## src/rtl/rtm_sequencer.sv

```systemverilog
// Micro-instruction sequencer for the 4x4-bit register-transfer datapath.
// Each accepted instruction runs SETUP (SETUP_CYCLES) -> STROBE (1) -> HOLD (1);
// controls are registered on SETUP entry and held so reg_we only rises on settled
// mux/adder outputs. The adder carry is captured on STROBE exit to feed ADDC chains.
module rtm_sequencer #(
   parameter int unsigned SETUP_CYCLES = 1,
   parameter int unsigned CNT_W        = 8
) (
   input  logic             clock,
   input  logic             clear_n,
   input  logic             instr_valid,
   output logic             instr_ready,
   input  logic [11:0]      instr,
   input  logic             carry_out,
   output logic [1:0]       ctl_d,
   output logic [1:0]       ctl_sa,
   output logic [1:0]       ctl_sb,
   output logic             ctl_add,
   output logic             carry_in,
   output logic [3:0]       indata,
   output logic             reg_we,
   output logic             dp_clear_n,
   output logic             carry_flag,
   output logic             done,
   output logic             busy,
   output logic [CNT_W-1:0] retired
);

   localparam int unsigned CW = (SETUP_CYCLES > 1) ? $clog2(SETUP_CYCLES) : 1;
   localparam logic [CW-1:0] CntLoad = CW'(SETUP_CYCLES - 1);

   localparam logic [1:0] OpLoad = 2'b00;
   localparam logic [1:0] OpAdd  = 2'b01;
   localparam logic [1:0] OpAddc = 2'b10;
   localparam logic [1:0] OpClr  = 2'b11;

   typedef enum logic [1:0] {StIdle, StSetup, StStrobe, StHold} state_e;

   state_e          state;
   logic [1:0]      op;
   logic [CW-1:0]   cnt;
   logic            accept;
   logic [1:0]      new_op;

   // instr_ready is only high in IDLE and HOLD, so this is the full handshake
   assign accept = instr_valid & instr_ready;
   assign new_op = instr[11:10];

   // Sequencer FSM; every output is a register so controls never glitch
   always_ff @(posedge clock or negedge clear_n) begin
      if (!clear_n) begin
         state       <= StIdle;
         op          <= OpLoad;
         cnt         <= '0;
         instr_ready <= 1'b1;
         ctl_d       <= 2'b00;
         ctl_sa      <= 2'b00;
         ctl_sb      <= 2'b00;
         ctl_add     <= 1'b0;
         carry_in    <= 1'b0;
         indata      <= 4'h0;
         reg_we      <= 1'b0;
         dp_clear_n  <= 1'b1;
         carry_flag  <= 1'b0;
         done        <= 1'b0;
         busy        <= 1'b0;
         retired     <= '0;
      end else begin
         done <= 1'b0;
         case (state)
            StIdle: begin
            end
            StSetup: begin
               if (cnt == '0) begin
                  state      <= StStrobe;
                  reg_we     <= (op != OpClr);
                  dp_clear_n <= 1'b1;
               end else begin
                  cnt <= cnt - 1'b1;
               end
            end
            StStrobe: begin
               state       <= StHold;
               reg_we      <= 1'b0;
               done        <= 1'b1;
               retired     <= retired + 1'b1;
               instr_ready <= 1'b1;
               if (op == OpAdd || op == OpAddc) begin
                  carry_flag <= carry_out;
               end else if (op == OpClr) begin
                  carry_flag <= 1'b0;
               end
            end
            StHold: begin
               state <= StIdle;
               busy  <= 1'b0;
            end
            default: state <= StIdle;
         endcase
         // Acceptance overrides the HOLD->IDLE exit to give back-to-back issue
         if (accept) begin
            state       <= StSetup;
            op          <= new_op;
            cnt         <= CntLoad;
            busy        <= 1'b1;
            instr_ready <= 1'b0;
            ctl_d       <= instr[9:8];
            ctl_sa      <= instr[7:6];
            ctl_sb      <= instr[5:4];
            indata      <= instr[3:0];
            ctl_add     <= (new_op == OpAdd) || (new_op == OpAddc);
            carry_in    <= (new_op == OpAddc) ? carry_flag : 1'b0;
            dp_clear_n  <= (new_op != OpClr);
         end
      end
   end

endmodule
```

## config.mk

```make
export PLATFORM = ihp-sg13g2
export DESIGN_NAME = rtm_sequencer
export DESIGN_NICKNAME = d
export VERILOG_FILES = /design/src/rtl/rtm_sequencer.sv
export SDC_FILE = /design/constraint.sdc
export NUM_CORES = 1
export LEC_CHECK = 0
export BUFFER_PORTS_ARGS = -buffer_cell sg13g2_buf_1
export CAP_MARGIN = 10
export CORE_MARGIN = 18
export CORE_UTILIZATION = 43
export CTS_BUF_LIST = sg13g2_buf_8
export CTS_CLUSTER_DIAMETER = 40
export DETAILED_ROUTE_END_ITERATION = 10
export PLACE_DENSITY_LB_ADDON = 0.3
export SLEW_MARGIN = 0
export SYNTH_ARGS = -nofsm -noshare
export SYNTH_HDL_FRONTEND = slang
export SYNTH_SLANG_ARGS = --single-unit
```

## constraint.sdc

```tcl
create_clock -name clock -period 0.9 [get_ports clock]
set_input_delay 0.09 -clock clock [delete_from_list [all_inputs] [get_ports clock]]
set_output_delay 0.09 -clock clock [all_outputs]
set_load 0.01 [all_outputs]
```

==> flow_summary.yaml, run 1 <==
floorplanning:
  tap-cell-count: 0
  die_h_um: 108
  dieWidth_um: 108
  io_pins: 42
  row_count: 18
  initial_core_util_pct: 45.7
  dieArea_um2: 11600
  coreArea_um2: 4870
placement:
  port_buffers: 41
  gp_congestion: 0.492
  hpwl_um: 3180
  dp_slack_ns: -0.00653
critical_path:
  worstPathMaxFanout: 5
  cp-end-kind: "flop"
  start_kind: "flop"
  cp.arrival_ns: 0.88
  crit_slowest_cell: "dfrbpq_1"
  cp.required_ns: 0.94
  cp_cell_sequence: "nand3_1 -> buf_4 -> nor4_1 -> xor2_1"
  worstSetupPathType: "flop to flop"
  critPathMaxStageDelay_ns: 0.23
yosys:
  syn_avg_cell_area_um2: 22.5
  syn_area_um2: 2220
  yosysMostFrequentCell: "dfrbpq_1"
  synth_top_area_share_pct: 66.1
  yosysTopAreaCell: "dfrbpq_1"
  ys_types: 20
  synth_area_leaders: "dfrbpq_1 (66%), mux2_1 (8.2%), xnor2_1 (4.6%)"
  ys_warn_count: 1
  ys.flop_type: "dfrbpq_1"
  syn_nets: 115
  ys_seq_area_share_pct: 66.1
  ys_top_cells_by_count: "dfrbpq_1 (30), nand2_1 (11), mux2_1 (10)"
  ys_ff_latch: 30
  syn_inst: 99
routing:
  first_pass_iters: 4
  wirelength_metal2_um: 2110
  wl_per_cell_um: 25.4
  wl_metal4_um: 29
  drcViolationCount: 0
  drt_iter0_markers: 33
  vias_per_cell: 5.57
  postRouteAntennaNets: 0
  routed-wl-metal3_um: 1900
  vias: 885
  wl_um: 4040
sta:
  tightest_slew_ns: 0.262
  setup_tns_ns: 0
  max_freq_ghz: 1.20
  slew_viol_final: 0
  maxSlewHeadroom_pct: 89.6
  fin_crit_sh_pct: 92.8
  setup_viol: 0
  final_hold_viol_count: 0
  setup_ws_ns: 0.0651
  period_minus_slack_ns: 0.835
  drv_fanout: 0
  fin_skew_ns: 0.00158
  rsz0062_at_grt: "false"
outcome:
  status: "completed"
global_route:
  antenna_found_initial: 0
  grt_pass1_vias: 962
  grtUsageTotal_pct: 5.28
  grt_max_degree: 9
  overflow: 0
  grt_pass1_wl_um: 6240
clocking:
  htree_levels: 3
  holdBufCountCts: 0
  root_buffer: "buf_8"
  cts.sinks: 30
  cts_tree: "done"
  path_clk_slew_ns: 0.02
  clkLatencyLatePin_ns: 0.16
  clock_tree.buffer_depth: 2
  cts_buffers: 9
pwr:
  p_per_area_nw_per_um2: 1780
  peakVddDrop_uv: 8380
  finalPower_mw: 4.99
  p_leak_nw: 145
final_layout:
  area_delta_synth_final_pct: 26.4
  fillCellCount: 266
  num_antenna_cells: 0
  drive_above_1_share_pct: 8.81
  fin_nets: 175
worst_hold_path:
  hp-class: "input pin to flop"
flow_run:
  maxCapViolCount: 0
[final timing paths]
path                                 start         end  slack (ns)  cells after the start
worst max-delay path            retired[2]  retired[6]        0.07                      4
worst min-delay path              instr[3]   indata[3]        0.11                      2
worst max register to register  retired[2]  retired[6]        0.07                      4
worst min register to register  retired[7]  retired[7]        0.27                      1
max in group asynchronous          clear_n   ctl_sa[1]        0.37                      2
min in group asynchronous          clear_n  retired[4]        0.25                      1
[layer usage]
metal	track usage [%]	up-vias	share of wire, %
Metal3	8.37	6	47
Metal2	13.3	394	52
Metal4	0	0	0.72
Metal1	-	485	-
Metal5	0	-	0
[through the flow]
step | hold WS (ns) | instance area [um2] | util (%) | std cells
5_1_grt | 0.111 | 2810 | 57.8 | 159
6_report | 0.115 | 2810 | 57.8 | 159
3_3_place_gp | 0.267 | 2560 | 52.6 | 147
4_1_cts | 0.109 | 2780 | 57.2 | 158
3_5_place_dp | 0.271 | 2560 | 52.6 | 147
2_1_floorplan | 0.186 | 2220 | - | 99
[worst max-delay path, delay by kind of cell (launching register included)]
| family | cells | cell delay [ns] |
|---|---|---|
| flops | 1 | 0.23 |
| simple gates | 2 | 0.25 |
| buf+inv | 1 | 0.10 |
| xor+xnor | 1 | 0.14 |
[repair_timing]
| item | in CTS | in global routing |
|---|---|---|
| setup buffers | 0 | 1 |
| setup endpoints to repair | 0 | 4 |
| gates resized for setup | 0 | 2 |
[state kept, by name, indices dropped and copies added (netlist names), 2 cells and up]
name,flops
ctl_sa,2
ctl_sb,2
indata,4
state,2
ctl_d,2
retired,8
op,2
[final cells by class]
type | count | area (um2) | share of cell area [%]
clock buffer | 9 | 212 | 7.55
timing repair buffer | 52 | 386 | 13.7
clock inverter | 2 | 10.9 | 0.387
multi-input combinational | 60 | 695 | 24.7
inverter | 6 | 38.1 | 1.35
sequential | 30 | 1470 | 52.3
[cells by family after synthesis]
logic type	count (synthesis)	synth area share, %
AND/OR/NAND/NOR	31	12.1
flip-flops	30	66.1
AO/OA/AOI/OAI	10	4.40
multiplexers	10	8.16
XOR/XNOR	9	5.87
buffers and inverters	9	3.43
[placed cells by master, fill, tap and decap left out]
master	Yosys	final
a21o_1	2	2
a21oi_1	1	1
and2_1	1	1
buf_1	0	50
buf_2	1	1
buf_4	2	1
buf_8	0	9
dfrbpq_1	30	30
inv_1	5	7
inv_4	1	1
mux2_1	10	10
nand2_1	11	11
nand2b_1	3	2
nand2b_2	0	1
nand3_1	7	7
nand4_1	3	3
nor2_1	1	1
nor2b_1	1	1
nor3_1	2	2
nor4_1	2	1
nor4_2	0	1
o21ai_1	7	7
xnor2_1	7	7
xor2_1	2	2
[power breakdown]
group          switching (mW)  internal, mW
registers               0.227          2.59
clock network           0.366         0.738
logic                   0.561         0.509
(Power assumes the default switching activity.)
==> inputs of run 2 (changes only) <==
- BUFFER_PORTS_ARGS: -buffer_cell sg13g2_buf_1 -> default
- DONT_BUFFER_PORTS: default -> 1
==> run 2 against run 1 <==
  * Register-to-register slack barely moved
  * Critical path type unchanged
  * Maximum frequency up 1.5%
  * Routed wire length is 6.5% lower
  * Sequential share of layout area is 5.8 points higher
  * Non-clock buffer count is 40 lower
  * Sequential cell count unchanged
  * Die area is the same
  * Combinational power down 24%
  * Cell count down 25%
  * Core utilization is 5.8 points lower
==> flow_summary.yaml, run 2 (synthesis results as in run 1) <==
outcome:
  status: "completed"
routing:
  first_pass_iters: 4
  drt_iter0_markers: 50
  postRouteAntennaNets: 0
  wirelength_metal2_um: 1870
  vias_per_cell: 6.50
  vias: 774
  wl_um: 3780
  wl_per_cell_um: 31.8
  wl_metal4_um: 27
  drcViolationCount: 0
  routed-wl-metal3_um: 1880
clocking:
  clkLatencyLatePin_ns: 0.17
  cts_tree: "done"
  cts.sinks: 30
  path_clk_slew_ns: 0.02
  root_buffer: "buf_8"
  htree_levels: 3
  clock_tree.buffer_depth: 2
  cts_buffers: 9
critical_path:
  start_kind: "flop"
  critPathMaxStageDelay_ns: 0.19
  cp_cell_sequence: "nand2b_1 -> buf_8 -> buf_1 -> mux2_1"
  cp-end-kind: "flop"
  worstSetupPathType: "flop to flop"
  worstPathMaxFanout: 8
  cp.arrival_ns: 0.87
  r2r_cells: 4
  critical_path.endpoint: "ctl_d[0]"
  crit_start: "instr_ready"
  cp.required_ns: 0.94
  r2r_start: "instr_ready"
  reg2reg_slack_ns: 0.08
  crit-reg2reg-capture: "ctl_d[0]"
  crit_slowest_cell: "dfrbpq_1"
sta:
  setup_tns_ns: 0
  max_freq_ghz: 1.22
  tightest_slew_ns: 0.263
  maxSlewHeadroom_pct: 89.5
  final_hold_viol_count: 0
  slew_viol_final: 0
  fin_skew_ns: 0.00140
  fin_crit_sh_pct: 91.4
  drv_fanout: 0
  rsz0062_at_grt: "false"
  period_minus_slack_ns: 0.823
  setup_viol: 0
floorplanning:
  row_count: 18
  coreArea_um2: 4870
  io_pins: 42
  die_h_um: 108
  dieArea_um2: 11600
  dieWidth_um: 108
  tap-cell-count: 0
  initial_core_util_pct: 45.7
global_route:
  grt_pass1_wl_um: 5650
  antenna_found_initial: 0
  grt_max_degree: 31
  overflow: 0
  grtUsageTotal_pct: 4.92
  grt_pass1_vias: 801
final_layout:
  largest_reg_flops: 8
  top_regs: "retired: 8 flops, indata: 4 flops"
  layout_commonest_cell: "dfrbpq_1"
  fillCellCount: 256
  area_delta_synth_final_pct: 13.7
  register_area_um2: 1470
  fin_nets: 135
  num_antenna_cells: 0
  multi_input_area_um2: 695
  regMostFlops: "retired"
  stdcell_count: 119
  final_cell_mix: "dfrbpq_1 (30), nand2_1 (11), buf_1 (11), mux2_1 (10), buf_8 (10)"
  drive_above_1_share_pct: 10.9
flow_run:
  maxCapViolCount: 0
pwr:
  p_leak_nw: 163
  p_per_area_nw_per_um2: 1910
  peakVddDrop_uv: 8750
placement:
  gp_congestion: 0.497
  dp_cells: 108
  hpwl_um: 2820
  port_buffers: 0
worst_hold_path:
  hp-class: "input pin to async pin"
-- run 2: cell type report --
class	instances	share of cell area, %
clock buffer	9	8.39
clock inverter	2	0.430
inverter	6	1.51
multi-input combinational	60	27.5
sequential	30	58.1
timing repair buffer	12	4.09
-- run 2: how the worst min path moves through the flow --
stage,from,endpoint,slack [ns],depth (start not counted)
after CTS,instr[10],dp_clear_n,0.02,2
after floorplan,clear_n,busy,0.19,0
after global placement,instr[10],dp_clear_n,0.20,2
final,clear_n,retired[2],0.02,0
after global routing,clear_n,retired[2],0.02,0
after detailed placement,clear_n,retired[2],0.20,0
-- run 2: timing repair --
| action | in CTS | in global routing |
|---|---|---|
| hold endpoints to repair | 0 | 0 |
| cloned | 0 | 0 |
| hold buffers | 0 | 0 |
| setup endpoints to repair | 1 | 3 |
| setup buffers | 0 | 0 |
| gates resized for setup | 1 | 1 |
-- run 2: critical path: cells and delay by family (launching register included) --
family | cells | cell delay [ns]
flip-flops | 1 | 0.19
multiplexers | 1 | 0.19
AND/OR/NAND/NOR | 1 | 0.10
buffers and inverters | 2 | 0.22
-- run 2: per-stage QoR --
stage / cell area [um2] / hold slack, ns / power, mW / setup slack [ns] / util, %
CTS: 2520 / 0.0214 / 4.88 / 0.00800 / 51.9
global placement: 2290 / 0.196 / 3.70 / 0.0785 / 47.1
finish: 2530 / 0.0227 / 4.83 / 0.0773 / 52.0
detailed placement: 2290 / 0.196 / 3.74 / 0.00320 / 47.1
floorplan: 2220 / 0.186 / 3.45 / 0.106 / -
global route: 2530 / 0.0179 / 5.07 / 0.0212 / 52.0
-- run 2: metal layers --
metal / up-vias / GRT usage (%) / share of wire, %
Metal3: 11 / 8.14 / 50
Metal5: - / 0 / 0
Metal2: 364 / 12.0 / 50
Metal1: 399 / - / -
Metal4: 0 / 0 / 0.71
-- run 2: power breakdown --
part	internal, mW	switching [mW]	total [mW]
clock	0.737	0.372	1.11
sequential	2.60	0.305	2.90
combinational	0.406	0.410	0.816
==> inputs of run 3 (changes only) <==
- CELL_PAD_IN_SITES_DETAIL_PLACEMENT: default -> 1
- CELL_PAD_IN_SITES_GLOBAL_PLACEMENT: default -> 2
- CORE_UTILIZATION: 43 -> 42
==> run 3 against run 2 <==
  * Maximum frequency shrank 0.75%
  * Via count increased by 2.2%
  * Core utilization fell by 3.5 points
  * Clock skew increased by 0.00096 ns
  * Count of clock-buffer cells in the layout unchanged
  * Cell count rose by 1.7%
  * Cell area fell by 0.14%
  * Routed wire length grew 2.8%
  * Total power is 0.19% higher
  * Die area rose by 1.6%
  * Clock power is essentially flat
  * Critical path type unchanged
  * Highest routed layer unchanged
==> flow_summary.yaml, run 3 (synthesis results as in run 1) <==
routing:
  wl_um: 3890
  wl_per_cell_um: 32.1
  vias_per_cell: 6.54
  first_pass_iters: 4
  postRouteAntennaNets: 0
  vias: 791
  drt_iter0_markers: 20
  drcViolationCount: 0
sta:
  setup_tns_ns: 0
  tightest_slew_ns: 0.289
  setup_viol: 0
  setup_ws_ns: 0.0710
  rsz0062_at_grt: "false"
  max_freq_ghz: 1.21
  maxSlewHeadroom_pct: 88.5
  drv_fanout: 0
  period_minus_slack_ns: 0.829
  final_hold_viol_count: 0
  fin_crit_sh_pct: 92.1
  fin_skew_ns: 0.00236
  slew_viol_final: 0
floorplanning:
  io_pins: 42
  dieArea_um2: 11800
  row_count: 19
  die_h_um: 109
  dieWidth_um: 109
  coreArea_um2: 5210
  initial_core_util_pct: 42.7
  tap-cell-count: 0
pwr:
  p_per_area_nw_per_um2: 1910
  peakVddDrop_uv: 14700
  netSwitchingFraction_pct: 22.6
  p_leak_nw: 173
  power_frac_clock_pct: 23.1
  comb_power_share_pct: 16.9
  p_int_mw: 3.74
  pwr-share-seq_pct: 60.0
  p_switching_mw: 1.09
final_layout:
  area_delta_synth_final_pct: 13.5
  fin_nets: 137
  num_antenna_cells: 0
  largest_reg_flops: 8
  top_regs: "retired: 8 flops, indata: 4 flops"
  layout_commonest_cell: "dfrbpq_1"
  drive_above_1_share_pct: 9.92
  final_cell_mix: "dfrbpq_1 (30), buf_1 (12), nand2_1 (11), mux2_1 (10), buf_8 (9)"
  regMostFlops: "retired"
  fillCellCount: 334
flow_run:
  maxCapViolCount: 0
clocking:
  cts_tree: "done"
  clock_tree.buffer_depth: 2
  path_clk_slew_ns: 0.03
  holdBufCountCts: 0
  cts_buffers: 9
  root_buffer: "buf_8"
  cts.sinks: 30
  htree_levels: 3
  clkLatencyLatePin_ns: 0.16
global_route:
  grtUsageTotal_pct: 5.04
  grt_pass1_wl_um: 6280
  antenna_found_initial: 0
  grt_pass1_vias: 866
  grt_max_degree: 31
  overflow: 0
critical_path:
  worstSetupPathType: "flop to flop"
  start_kind: "flop"
  cp.required_ns: 0.93
  worstPathMaxFanout: 5
  cp-end-kind: "flop"
  cp.arrival_ns: 0.86
placement:
  dp_slack_ns: 0.00550
  gp_congestion: 0.494
  hpwl_um: 2880
  port_buffers: 0
worst_hold_path:
  hp-class: "input pin to async pin"
outcome:
  status: "completed"
## run 3: changes by cell type in the layout (fill, tap and decap cells not counted)
| cell | before | now |
|---|---|---|
| buf_4 | 0 | 2 |
| buf_1 | 11 | 12 |
| buf_8 | 10 | 9 |
| nand2b_1 | 2 | 3 |
| nand2b_2 | 1 | 0 |
| nor4_1 | 1 | 2 |
| nor4_2 | 1 | 0 |
## run 3: cell type report
type	instances	area [um2]	share of cell area, %
clock buffer	9	212	8.41
clock inverter	2	10.9	0.431
inverter	6	38.1	1.51
multi-input combinational	60	679	26.9
sequential	30	1470	58.2
timing repair buffer	14	116	4.60
## run 3: per-layer routing
metal / track usage, % / share of wire, % / wire length, um
Metal2: 13.0 / 53 / 2070
Metal5: 0 / 0 / 0
Metal4: 0 / 2.0 / 76
Metal3: 7.85 / 45 / 1740
## run 3: power by group through the flow
stage | logic, mW | clock network [mW] | registers, mW
3_5_place_dp | 0.809 | 0 | 2.94
4_1_cts | 0.834 | 1.13 | 2.93
5_1_grt | 0.924 | 1.20 | 2.97
2_1_floorplan | 0.546 | 0 | 2.90
6_report | 0.818 | 1.12 | 2.90
3_3_place_gp | 0.780 | 0 | 2.93
## run 3: worst paths after layout
check	endpoint	from	slack [ns]	cells after the start
max in group asynchronous	instr_ready	clear_n	0.85	0
min	retired[3]	clear_n	0.02	0
min in group clock	dp_clear_n	instr[10]	0.03	2
max	retired[5]	state[0]	0.07	5
max reg2reg	retired[5]	state[0]	0.07	5
min reg2reg	dp_clear_n	dp_clear_n	0.29	2
## run 3: worst max-delay path: stages (launching register included)
cell      delay, ns
dfrbpq_1       0.17
nand2b_1       0.08
buf_4          0.09
buf_1          0.08
nor3_1         0.14
xnor2_1        0.12
## run 3: what timing repair did
action                                  4_1_cts  5_1_grt
endpoints found under the setup margin        1        0
resized for setup                             0        0
setup buffers                                 1        0
## run 3: stage by stage
stage          util, %  hold slack (ns)  cell area (um2)  total power, mW  std cells
2_1_floorplan        -            0.186             2220             3.45         99
3_3_place_gp      44.0            0.193             2290             3.71        109
3_5_place_dp      44.0            0.196             2290             3.75        109
4_1_cts           48.5           0.0216             2530             4.90        121
5_1_grt           48.5           0.0155             2530             5.09        121
6_report          48.5           0.0250             2530             4.84        121
